$ cat config.mk
export PLATFORM = ihp-sg13g2
export DESIGN_NAME = pla_prog_pipe
export DESIGN_NICKNAME = d
export VERILOG_FILES = /design/src/rtl/pla_prog_pipe.sv
export SDC_FILE = /design/constraint.sdc
export NUM_CORES = 2
export LEC_CHECK = 0
export ABC_AREA = 1
export BUFFER_PORTS_ARGS = -buffer_cell sg13g2_buf_1
export CORE_ASPECT_RATIO = 0.8
export CORE_UTILIZATION = 67
export CTS_CLUSTER_DIAMETER = 30
export DETAILED_ROUTE_END_ITERATION = 10
export PLACE_DENSITY = 0.93
export SETUP_SLACK_MARGIN = 0.05
export SLEW_MARGIN = 25
export SYNTH_ARGS = -nofsm -noshare
export SYNTH_HDL_FRONTEND = slang
export SYNTH_SLANG_ARGS = --single-unit
$ cat constraint.sdc
create_clock -name clk -period 2.4 [get_ports clk]
set_input_delay 0.48 -clock clk [delete_from_list [all_inputs] [get_ports clk]]
set_output_delay 0.48 -clock clk [all_outputs]
set_load 0.05 [all_outputs]
$ cat src/rtl/pla_prog_pipe.sv
// Runtime-programmable AND-OR logic array with a 2-stage valid/ready pipeline.
// Optional output phase inversion is enabled with `define PLA_PHASE_INV_EN.
module pla_prog_pipe #(
   parameter int NUM_IN    = 12,
   parameter int NUM_OUT   = 8,
   parameter int NUM_TERMS = 32,
   parameter int AW        = 5
) (
   input  logic               clk,
   input  logic               rst,
   input  logic               cfg_we,
   output logic               cfg_ready,
   input  logic [AW-1:0]      cfg_addr,
   input  logic [NUM_IN-1:0]  cfg_care,
   input  logic [NUM_IN-1:0]  cfg_val,
   input  logic [NUM_OUT-1:0] cfg_or,
   input  logic               in_valid,
   output logic               in_ready,
   input  logic [NUM_IN-1:0]  x,
   output logic               out_valid,
   input  logic               out_ready,
   output logic [NUM_OUT-1:0] z
`ifdef PLA_PHASE_INV_EN
   ,
   input  logic               cfg_inv_we,
   input  logic [NUM_OUT-1:0] cfg_inv
`endif
);

   // Handshake: a beat transfers on a rising edge where valid && ready are both
   // high; the producer may drop valid at any time, the consumer may not drop
   // out_valid or change z until out_ready has accepted the beat.

   localparam logic [AW:0] LP_TERMS = (AW+1)'(NUM_TERMS);

   logic [NUM_IN-1:0]    r_care [NUM_TERMS];
   logic [NUM_IN-1:0]    r_val  [NUM_TERMS];
   logic [NUM_OUT-1:0]   r_or   [NUM_TERMS];

   logic                 r_s1_valid;
   logic [NUM_TERMS-1:0] r_s1_hit;
   logic                 r_s2_valid;
   logic [NUM_OUT-1:0]   r_z;

   logic                 w_stall;
   logic                 w_in_fire;
   logic                 w_cfg_fire;
   logic                 w_addr_ok;
   logic [NUM_TERMS-1:0] w_hit;
   logic [NUM_OUT-1:0]   w_or_res;
   logic [NUM_OUT-1:0]   w_z_next;

   assign w_stall    = r_s2_valid && !out_ready;
   assign cfg_ready  = !r_s1_valid && !r_s2_valid;
   assign in_ready   = !w_stall && !cfg_we && !rst;
   assign w_in_fire  = in_valid && in_ready;
   assign w_addr_ok  = {1'b0, cfg_addr} < LP_TERMS;
   assign w_cfg_fire = cfg_we && cfg_ready && w_addr_ok;

   assign out_valid  = r_s2_valid;
   assign z          = r_z;

   // AND plane: evaluated on the incoming vector so S1 only stores the hits.
   always_comb begin
      w_hit = '0;
      for (int t = 0; t < NUM_TERMS; t++) begin
         w_hit[t] = ((x ^ r_val[t]) & r_care[t]) == '0;
      end
   end

   always_comb begin
      w_or_res = '0;
      for (int t = 0; t < NUM_TERMS; t++) begin
         if (r_s1_hit[t]) begin
            w_or_res = w_or_res | r_or[t];
         end
      end
   end

   always_ff @(posedge clk) begin
      if (rst) begin
         for (int t = 0; t < NUM_TERMS; t++) begin
            r_care[t] <= '0;
            r_val[t]  <= '0;
            r_or[t]   <= '0;
         end
      end else if (w_cfg_fire) begin
         r_care[cfg_addr] <= cfg_care;
         r_val[cfg_addr]  <= cfg_val;
         r_or[cfg_addr]   <= cfg_or;
      end
   end

`ifdef PLA_PHASE_INV_EN
   logic [NUM_OUT-1:0] r_inv;

   always_ff @(posedge clk) begin
      if (rst) begin
         r_inv <= '0;
      end else if (cfg_inv_we && cfg_ready) begin
         r_inv <= cfg_inv;
      end
   end

   assign w_z_next = w_or_res ^ r_inv;
`else
   assign w_z_next = w_or_res;
`endif

   // Both stages move together; a stall freezes everything so z stays stable.
   always_ff @(posedge clk) begin
      if (rst) begin
         r_s1_valid <= 1'b0;
         r_s1_hit   <= '0;
         r_s2_valid <= 1'b0;
         r_z        <= '0;
      end else if (!w_stall) begin
         r_s1_valid <= w_in_fire;
         if (w_in_fire) begin
            r_s1_hit <= w_hit;
         end
         r_s2_valid <= r_s1_valid;
         if (r_s1_valid) begin
            r_z <= w_z_next;
         end
      end
   end

endmodule

$ cat ihp-sg13g2_excerpts/config.mk
# From ihp-sg13g2/config.mk (excerpt)
# A value set with ?= is a default, which the design's own settings replace.
export DONT_USE_CELLS += \
sg13g2_lgcp_1 \
sg13g2_sighold \
sg13g2_slgcp_1 \
sg13g2_dfrbp_2
export CORE_MARGIN ?= 17.5
export PLACE_DENSITY ?= 0.65
export MIN_ROUTING_LAYER    ?= Metal2
export MAX_ROUTING_LAYER    ?= Metal5
$ cat ihp-sg13g2_excerpts/tech.lef
# From ihp-sg13g2/lef/sg13g2_tech.lef (excerpt)
LAYER Metal2
  TYPE ROUTING ;
  DIRECTION VERTICAL ;
  PITCH 0.48 ;
  WIDTH 0.20 ;
END Metal2
LAYER Metal3
  TYPE ROUTING ;
  DIRECTION HORIZONTAL ;
  PITCH 0.42 ;
  WIDTH 0.20 ;
END Metal3
LAYER Metal4
  TYPE ROUTING ;
  DIRECTION VERTICAL ;
  PITCH 0.48 ;
  WIDTH 0.20 ;
END Metal4
LAYER Metal5
  TYPE ROUTING ;
  DIRECTION HORIZONTAL ;
  PITCH 0.42 ;
  WIDTH 0.20 ;
END Metal5
# From ihp-sg13g2/lef/sg13g2_stdcell.lef (excerpt)
SITE CoreSite
  CLASS CORE ;
  SIZE 0.48 BY 3.78 ;
END CoreSite
$ cat ihp-sg13g2_excerpts/setRC.tcl
# From ihp-sg13g2/setRC.tcl (excerpt)
# Resistance in kohm and capacitance in pF, per um of wire. Final timing uses extracted values instead.
set_layer_rc -layer Metal2 -resistance 2.53519E-03 -capacitance 1.69121E-04
set_layer_rc -layer Metal3 -resistance 1.54329E-03 -capacitance 1.82832E-04
set_layer_rc -layer Metal4 -resistance 6.31424E-04 -capacitance 1.66454E-04
set_layer_rc -layer Metal5 -resistance 6.84051E-04 -capacitance 8.57431E-05
set_wire_rc -signal -resistance 2.07259E-03 -capacitance 1.73072E-04
set_wire_rc -clock -resistance 2.48603E-03 -capacitance 1.44812E-04
$ cat ihp-sg13g2_excerpts/cells.lib
/* Parts of the Liberty data used for synthesis and timing (excerpt, values as in the source). It
   holds, for a selection of cell families, the type with the most total area after synthesis. It
   also covers part of the worst setup path after synthesis. Some of that path's arcs have their
   delay table, with only the index points near the path's slews and loads. Of an arc's conditions,
   only those that set its delay on the path are kept. Further tables are examples, with their first
   few index points only. Other cells, attributes and tables are omitted. */
/* ihp-sg13g2/lib/sg13g2_stdcell_typ_1p20V_25C.lib */
library (sg13g2_stdcell_typ_1p20V_25C) {
  delay_model : table_lookup;
  capacitive_load_unit (1,pf);
  leakage_power_unit : "1pW";
  time_unit : "1ns";
  voltage_unit : "1V";
  input_threshold_pct_fall : 50;
  input_threshold_pct_rise : 50;
  nom_temperature : 25;
  nom_voltage : 1.2;
  output_threshold_pct_fall : 50;
  output_threshold_pct_rise : 50;
  slew_lower_threshold_pct_fall : 20;
  slew_lower_threshold_pct_rise : 20;
  slew_upper_threshold_pct_fall : 80;
  slew_upper_threshold_pct_rise : 80;
  operating_conditions (sg13g2_stdcell_typ_1p20V_25C) {
    process : 1;
    temperature : 25;
    voltage : 1.2;
  }
  lu_table_template (TIMING_DELAY_7x7ds1) {
    variable_1 : input_net_transition;
    variable_2 : total_output_net_capacitance;
  }
  power_lut_template (passive_POWER_7x1ds1) {
    variable_1 : input_transition_time;
  }
  cell (sg13g2_buf_16) {
    area : 45.36;
    cell_leakage_power : 1385.39;
    pin (X) {
      direction : "output";
      function : "A";
    }
    pin (A) {
      direction : "input";
      capacitance : 0.0170499;
    }
  }
  cell (sg13g2_buf_8) {
    area : 23.5872;
    pin (X) {
      direction : "output";
      function : "A";
      timing () {
        related_pin : "A";
        timing_sense : positive_unate;
        timing_type : combinational;
        cell_rise (TIMING_DELAY_7x7ds1) {
          index_1 ("0.0186, 0.0966");
          index_2 ("0.001, 0.1872");
          values ( \
            "0.0558704, 0.128711", \
            "0.0936785, 0.167695" \
          );
        }
      }
    }
    pin (A) {
      direction : "input";
      capacitance : 0.00856578;
    }
  }
  cell (sg13g2_dfrbpq_1) {
    area : 48.9888;
    cell_leakage_power : 510.516;
    pin (Q) {
      direction : "output";
      function : "IQ";
      timing () {
        related_pin : "CLK";
        timing_sense : non_unate;
        timing_type : rising_edge;
        cell_fall (TIMING_DELAY_7x7ds1) {
          index_1 ("0.0186, 0.0966, 0.174");
          index_2 ("0.039, 0.0648");
          values ( \
            "0.243731, 0.300859", \
            "0.281603, 0.338701", \
            "0.306819, 0.363899" \
          );
        }
      }
    }
    pin (CLK) {
      direction : "input";
      capacitance : 0.00276968;
      internal_power () {
        rise_power (passive_POWER_7x1ds1) {
          index_1 ("0.0186, 0.0966, 0.174");
          values ( \
            "0.0110468, 0.0106605, 0.0106869" \
          );
        }
      }
    }
    pin (D) {
      direction : "input";
      capacitance : 0.00141962;
    }
    pin (RESET_B) {
      direction : "input";
      capacitance : 0.00508666;
    }
    ff (IQ,IQN) {
      clear : "RESET_B'";
      clocked_on : "CLK";
      next_state : "D";
    }
  }
  cell (sg13g2_nand2_2) {
    area : 10.8864;
    pin (Y) {
      direction : "output";
      function : "!(A*B)";
      timing () {
        related_pin : "A";
        timing_sense : negative_unate;
        timing_type : combinational;
        cell_fall (TIMING_DELAY_7x7ds1) {
          index_1 ("0.0186, 0.0966, 0.174, 0.3294, 0.6408");
          index_2 ("0.001, 0.0468");
          values ( \
            "0.027759, 0.128487", \
            "0.0486642, 0.169885", \
            "0.0604594, 0.205843", \
            "0.0763355, 0.262417", \
            "0.099341, 0.346731" \
          );
        }
      }
    }
    pin (A) {
      direction : "input";
      capacitance : 0.00559162;
    }
    pin (B) {
      direction : "input";
      capacitance : 0.00571313;
    }
  }
  cell (sg13g2_nand2b_2) {
    area : 14.5152;
    pin (Y) {
      direction : "output";
      function : "!(!A_N*B)";
      timing () {
        related_pin : "B";
        timing_sense : negative_unate;
        timing_type : combinational;
        cell_fall (TIMING_DELAY_7x7ds1) {
          index_1 ("0.0186, 0.0966");
          index_2 ("0.001, 0.0468, 0.078");
          values ( \
            "0.0274965, 0.129096, 0.195818", \
            "0.0485484, 0.170376, 0.237851" \
          );
        }
      }
    }
    pin (A_N) {
      direction : "input";
      capacitance : 0.00219968;
    }
    pin (B) {
      direction : "input";
      capacitance : 0.00561566;
    }
  }
  cell (sg13g2_nand3_1) {
    area : 9.072;
    cell_leakage_power : 87.1848;
    pin (Y) {
      direction : "output";
      function : "!(A*B*C)";
    }
    pin (A) {
      direction : "input";
      capacitance : 0.00287977;
    }
    pin (B) {
      direction : "input";
      capacitance : 0.00300949;
    }
    pin (C) {
      direction : "input";
      capacitance : 0.00297917;
    }
  }
  cell (sg13g2_nor2_2) {
    area : 10.8864;
    pin (Y) {
      direction : "output";
      function : "!(A+B)";
      timing () {
        related_pin : "A";
        timing_sense : negative_unate;
        timing_type : combinational;
        cell_rise (TIMING_DELAY_7x7ds1) {
          index_1 ("0.174, 0.3294, 0.6408");
          index_2 ("0.039, 0.0648");
          values ( \
            "0.209575, 0.286174", \
            "0.254663, 0.338018", \
            "0.325128, 0.424193" \
          );
        }
      }
    }
    pin (A) {
      direction : "input";
      capacitance : 0.00580332;
    }
    pin (B) {
      direction : "input";
      capacitance : 0.00560432;
    }
  }
  cell (sg13g2_o21ai_1) {
    area : 9.072;
    cell_leakage_power : 126.64;
    pin (Y) {
      direction : "output";
      function : "!((A1+A2)*B1)";
      timing () {
        related_pin : "B1";
        timing_sense : negative_unate;
        timing_type : combinational;
        when : "(!A1 * A2)";
        cell_fall (TIMING_DELAY_7x7ds1) {
          index_1 ("0.0186, 0.0966");
          index_2 ("0.001, 0.0234, 0.039");
          values ( \
            "0.0305325, 0.125421, 0.189685", \
            "0.0513187, 0.164905, 0.230136" \
          );
        }
      }
    }
    pin (A1) {
      direction : "input";
      capacitance : 0.00337155;
    }
    pin (A2) {
      direction : "input";
      capacitance : 0.0033406;
    }
    pin (B1) {
      direction : "input";
      capacitance : 0.00320963;
    }
  }
}
# [Yosys cells after proc, flatten, opt, wreduce, memory -nomap -nowiden]
# Memory sizes are Yosys's and may differ from the RTL's.
# Cells that the tools add are included.
[op_classes] mux=46 reduce_logical=49 eq_ne=0 bitwise=96 addsub=0 magnitude_cmp=0 n_shift=0 div_mod_pow=0 multipliers=0
[ops] op="AND 12 bit" count=32
[ops] op="zero test 12 bit" count=32
[ops] op="bitwise XOR 12 bit" count=32
[ops] op="two-way mux 8 bit" count=33
[ops] op="OR 8 bit" count=31
[ops] op="two-way mux 12 bit" count=2
[ops] op="OR reduction 12 bit" count=2
[ops] op="two-way mux 5 bit" count=3
[ops] op="two-way mux 1 bit" count=8
[ops] op="OR reduction 8 bit" count=1
[ops] op="logical AND 1 bit" count=6
[ops] op="zero test 1 bit" count=6
[ops] op="AND reduction 2 bit" count=2
[ops] op="NOT 1 bit" count=1
[word_totals] ram_bits=1024 rom_bits=0 output_inout_bits=11 wordCells=198 regBits=42 mem_count=3 latchBits=0 input_bits=54
[mem_list] name="r_care" words=32 word_bits=12 read_ports=32 rd_ports_with_merged_regs=0 wr=32 line_no="36" text="logic [NUM_IN-1:0] r_care [NUM_TERMS];"
[mem_list] name="r_val" words=32 word_bits=12 read_ports=32 rd_ports_with_merged_regs=0 wr=32 line_no="37" text="logic [NUM_IN-1:0] r_val [NUM_TERMS];"
[mem_list] name="r_or" words=32 word_bits=8 read_ports=32 rd_ports_with_merged_regs=0 wr=32 line_no="38" text="logic [NUM_OUT-1:0] r_or [NUM_TERMS];"

# [Longest topological paths before layout]
# An unclocked memory read counts as a cell.
[depth] word_depth=64 ltp_mapped=11 depth_no_buf=8

# [Least setup slack after synthesis]
# No wires, ideal clock.
[synth_path] kind="reg2reg" startpoint="register r_s2_valid, in the netlist out_valid" endpoint="memory r_val[16][4]" synth_period_minus_slack_ps=1385 arrival_ps=1258 setup_slack_ps=1015 setup_ps=126 n_path_buf=3 required_time_ps=2274 path_stages_with_launch=12 cell_sequence="dfrbpq_1 > nor2_2 > nand2_2 > nor2_2 > nand2b_2 > nor2_2 > buf_8 > nand2_2 > buf_16 > buf_16 > nand3_1 > o21ai_1"
[synth_lines] item="start: declaration" line_no="42" text="logic r_s2_valid;"
[synth_lines] item="start signal: assignment" line_no="122" text="r_s2_valid <= r_s1_valid;"
[synth_lines] item="end: declaration" line_no="37"

# [Final worst setup path]
[layout_path] startpoint="input x[10]" endpoint="register r_s1_hit[8]"
[layout_via] elab_chain_len=3
[layout_lines] item="start: declaration" line_no="19" text="input logic [NUM_IN-1:0] x,"
[layout_lines] item="bitwise XOR 12 bit" line_no="67" text="w_hit[t] = ((x ^ r_val[t]) & r_care[t]) == '0;"
[layout_lines] item="AND 12 bit" line_no="67"
[layout_lines] item="zero test 12 bit" line_no="67"
[layout_lines] item="end signal: assignment" line_no="120" text="r_s1_hit <= w_hit;"
[layout_lines] item="end: declaration" line_no="41" text="logic [NUM_TERMS-1:0] r_s1_hit;"
# No other way between the ends.
# A chain may end at the register's enable or synchronous reset.

# [The excerpt's cells in the synthesized netlist]
[synth_cells_by_type] cell_type="dfrbpq_1" count=1066 total_area_um2=52222.1
[synth_cells_by_type] cell_type="nand3_1" count=1257 total_area_um2=11403.5
[synth_cells_by_type] cell_type="buf_16" count=247 total_area_um2=11203.9
[synth_cells_by_type] cell_type="o21ai_1" count=1116 total_area_um2=10124.4
[synth_cells_by_type] cell_type="buf_8" count=95 total_area_um2=2240.8
[synth_cells_by_type] cell_type="nand2_2" count=34 total_area_um2=370.1
[synth_cells_by_type] cell_type="nor2_2" count=6 total_area_um2=65.3
[synth_cells_by_type] cell_type="nand2b_2" count=1 total_area_um2=14.5
[synth_cells_by_type] cell_type="other types (18)" count=2194 total_area_um2=16707.0
[synth_cells_by_type] cell_type="total" count=6016 total_area_um2=104351.6

# [Cell delays on the worst setup path before layout]
# No wires, ideal clock.
[synth_launch] kind="reg2reg" launch_clk_at_ns=0.0000
[synth_arcs] cell_type="dfrbpq_1" arc="CLK->Q" edge_in_out="rise->fall" input_transition_ns=0.0000 output_load_pF=0.0587 arc_delay_ns=0.2784 t_out_ns=0.2784
[synth_arcs] cell_type="nor2_2" arc="A->Y" edge_in_out="fall->rise" input_transition_ns=0.1838 output_load_pF=0.0557 arc_delay_ns=0.2622 t_out_ns=0.5406
[synth_arcs] cell_type="nand2_2" arc="A->Y" edge_in_out="rise->fall" input_transition_ns=0.2510 output_load_pF=0.0055 arc_delay_ns=0.0844 t_out_ns=0.6250
[synth_arcs] cell_type="nor2_2" arc="B->Y" edge_in_out="fall->rise" input_transition_ns=0.0644 output_load_pF=0.0114 arc_delay_ns=0.0784 t_out_ns=0.7034
[synth_arcs] cell_type="nand2b_2" arc="B->Y" edge_in_out="rise->fall" input_transition_ns=0.0714 output_load_pF=0.0109 arc_delay_ns=0.0667 t_out_ns=0.7702
[synth_arcs] cell_type="nor2_2" arc="B->Y" edge_in_out="fall->rise" input_transition_ns=0.0537 output_load_pF=0.0087 arc_delay_ns=0.0659 t_out_ns=0.8360
[synth_arcs] cell_type="buf_8" arc="A->X" edge_in_out="rise->rise" input_transition_ns=0.0594 output_load_pF=0.0455 arc_delay_ns=0.0932 t_out_ns=0.9292
[synth_arcs] cell_type="nand2_2" arc="A->Y" edge_in_out="rise->fall" input_transition_ns=0.0375 output_load_pF=0.0168 arc_delay_ns=0.0692 t_out_ns=0.9984
[synth_arcs] cell_type="buf_16" arc="A->X" edge_in_out="fall->fall" input_transition_ns=0.0791 output_load_pF=0.1120 arc_delay_ns=0.1119 t_out_ns=1.1103
[synth_arcs] cell_type="buf_16" arc="A->X" edge_in_out="fall->fall" input_transition_ns=0.0383 output_load_pF=0.0291 arc_delay_ns=0.0775 t_out_ns=1.1878
[synth_arcs] cell_type="nand3_1" arc="A->Y" edge_in_out="fall->rise" input_transition_ns=0.0221 output_load_pF=0.0033 arc_delay_ns=0.0333 t_out_ns=1.2211
[synth_arcs] cell_type="o21ai_1" arc="B1->Y" edge_in_out="rise->fall" input_transition_ns=0.0366 output_load_pF=0.0014 arc_delay_ns=0.0372 t_out_ns=1.2584
[synth_path_end] arrival_ns=1.2584 required_time_ns=2.2736 setup_slack_ns=1.0152

==> impl_metrics.json <==
{
  "outcome": "complete, but fails checks",
  "violations": "fanout limit",
  "rsz0062_at_grt": "no",
  "slew_violations": 0,
  "swShare_pct": 18.24,
  "grt_pass1_wl_mm": 455.0,
  "viasPerCell": 7.396,
  "synth_area_mm2": 0.1044,
  "fin_cells": 7914,
  "antenna_found_initial": 1,
  "setup_viol": 0,
  "clkSinkCount": 1066,
  "slew_headroom_pct": 79.98,
  "dr.first_iter.drc_count": 8413,
  "fin_total_pwr_mw": 57.31,
  "via_count": 58528,
  "leakage_nw": 3292,
  "drc": 0,
  "clockBufferDepth": 4,
  "end_kind": "register",
  "yosysSeqAreaShare_pct": 50.04,
  "synth_seq_cells": 1066,
  "synthTopCellsByArea": "dfrbpq_1 (50%), nand3_1 (11%), buf_16 (11%)",
  "peakVddDrop_mv": 18.85,
  "die_y_um": 388.0,
  "nNetsFinal": 7796,
  "p_int_mw": 46.85,
  "p_sw_mw": 10.45,
  "start_util_pct": 67.37,
  "die_x_um": 476.2,
  "dpl.cell_count": 7423,
  "cts_tree": "done",
  "clock-skew-final_ns": 0.01493,
  "yosysTopAreaCellShare_pct": 50.04,
  "synth_cell_types": 26,
  "p_per_area_mw_per_mm2": 472.4,
  "area_growth_pct": 16.24,
  "cts_max_level": 6,
  "max_freq_ghz": 0.5013,
  "clk_latency_ns": 0.43,
  "setup_tns_ns": 0,
  "syn_avg_cell_area_um2": 17.35,
  "startpoint_type": "primary input",
  "core_mm2": 0.1549,
  "rows": 93,
  "cts_setup_buffers": 0,
  "yosysTopAreaCell": "dfrbpq_1",
  "grt_max_degree": 17,
  "path_clk_slew_ns": 0.02,
  "ioPinCount": 65,
  "wl_per_cell_um": 39.91,
  "drive_gt1_share_pct": 8.291,
  "dr.pass1.iters": 6,
  "die_area_mm2": 0.1848,
  "grt_pass1_vias": 53584,
  "taps": 0,
  "track_usage_pct": 21.53,
  "p_seq_share_pct": 42.5,
  "syn_inst": 6016,
  "post_cts_resized": 0,
  "crit_fanout": 8,
  "ctsRootBufferMaster": "buf_16",
  "arrival_ns": 2.27,
  "portBuffers": 64,
  "period_share_pct": 83.12,
  "hold_class": "reg -> reg",
  "drv_cap": 0,
  "crit_required_ns": 2.67,
  "hpwl_mm": 174.3,
  "ctsHoldBuffers": 0,
  "yosysWarnings": 1,
  "hold_viol_final": 0,
  "utilization_pct": 78.31,
  "power.share.clock_pct": 54.5,
  "grt-ovfl-total": 0,
  "ant_nets": 0,
  "gp_congestion": 0.5349,
  "holdWs_ns": 0.2940,
  "tightest_slew_ns": 0.5020,
  "combPwrFrac_pct": 2.9,
  "period_needed_ns": 1.995,
  "drv_fanout": 2,
  "numCtsBuffers": 317,
  "wl_mm": 315.9,
  "crit_type": "in -> reg"
}
==> cell usage after synthesis <==
| master | number |
|---|---|
| nand3_1 | 1257 |
| buf_2 | 62 |
| nor2_2 | 6 |
| buf_8 | 95 |
| nor3_1 | 43 |
| buf_1 | 130 |
| nand2_2 | 34 |
| inv_2 | 7 |
| nor2b_1 | 5 |
| o21ai_1 | 1116 |
| buf_16 | 247 |
| a221oi_1 | 5 |
| tiehi | 1 |
| nand2b_1 | 40 |
| nor3_2 | 8 |
| a21oi_1 | 73 |
| and4_1 | 5 |
| dfrbpq_1 | 1066 |
| nand2_1 | 909 |
| nor2_1 | 399 |
| nor2b_2 | 1 |
| nand4_1 | 9 |
| nand2b_2 | 1 |
| inv_1 | 376 |
| buf_4 | 33 |
| xor2_1 | 88 |
==> final timing paths <==
check | slack [ns] | start | end | cells past startpoint
setup reg to reg | 0.41 | r_s1_valid | r_care[6][2] | 9
setup / recovery | 0.41 | x[10] | r_s1_hit[8] | 9
hold / removal | 0.29 | r_or[25][1] | r_or[25][1] | 2
hold reg to reg | 0.29 | r_or[25][1] | r_or[25][1] | 2
==> power by group through the flow <==
stage	sequential [mW]	clock, mW	combinational [mW]
floorplan	24.5	0	1.14
global placement	24.5	0	1.35
detailed placement	24.5	0	1.39
CTS	24.4	30.8	1.50
global route	24.4	31.7	1.76
finish	24.4	31.2	1.68
==> critical path: stages <==
cell     delay (ns)
buf_1          0.22
inv_1          0.32
buf_1          0.28
nand2_1        0.10
nand3_1        0.06
nand3_1        0.23
nor2_1         0.30
nand2_1        0.14
a21oi_1        0.13
==> state kept, by name (all words and copies together) (netlist names) <==
| name | count |
|---|---|
| r_or | 256 |
| out_valid | 1 |
| z | 8 |
| r_s1_valid | 1 |
| r_s1_hit | 32 |
| r_val | 384 |
| r_care | 384 |
==> metal layers <==
metal / share of wire, % / routed length, µm / track usage [%]
Metal2: 41 / 128100 / 52.21
Metal3: 38 / 118600 / 29.02
Metal4: 20 / 64140 / 7.722
Metal5: 1.6 / 4968 / 0.4144
==> per-stage QoR <==
step | area (µm²) | setup WS (ns)
6_report | 121300 | 0.4050
5_1_grt | 121300 | 0.3588
4_1_cts | 121300 | 0.4245
3_5_place_dp | 104000 | 0.2783
3_3_place_gp | 104000 | 0.2874
2_1_floorplan | 112100 | 1.015
==> cell families after synthesis <==
family | synth area share, %
AO/OA/AOI/OAI | 10.41
XOR/XNOR | 1.224
buffers and inverters | 16.80
flip-flops | 50.04
other | 0.006955
AND/OR/NAND/NOR | 21.52
==> cell type report <==
| class | count | area [µm²] |
|---|---|---|
| multi-input combinational | 3999 | 34600 |
| clock buffer | 384 | 16570 |
| clock inverter | 105 | 738.5 |
| fill | 4743 | 33600 |
| antenna | 2 | 10.89 |
| sequential | 1066 | 52220 |
| timing repair buffer | 909 | 7328 |
| tie | 1066 | 7737 |
| inverter | 383 | 2097 |
==> cell usage in the layout, fill, tap and decap left out, types with 32 or more instances in the layout <==
cell type / count
nor3_1: 43
inv_1: 421
dfrbpq_1: 1066
a21oi_1: 73
o21ai_1: 1116
nor2_1: 399
buf_8: 58
nand2_2: 34
nand3_1: 1257
buf_2: 104
nand2b_1: 40
buf_4: 32
buf_16: 345
inv_2: 51
tiehi: 1066
nand2_1: 909
buf_1: 754
xor2_1: 88
(Power assumes the default switching activity.)
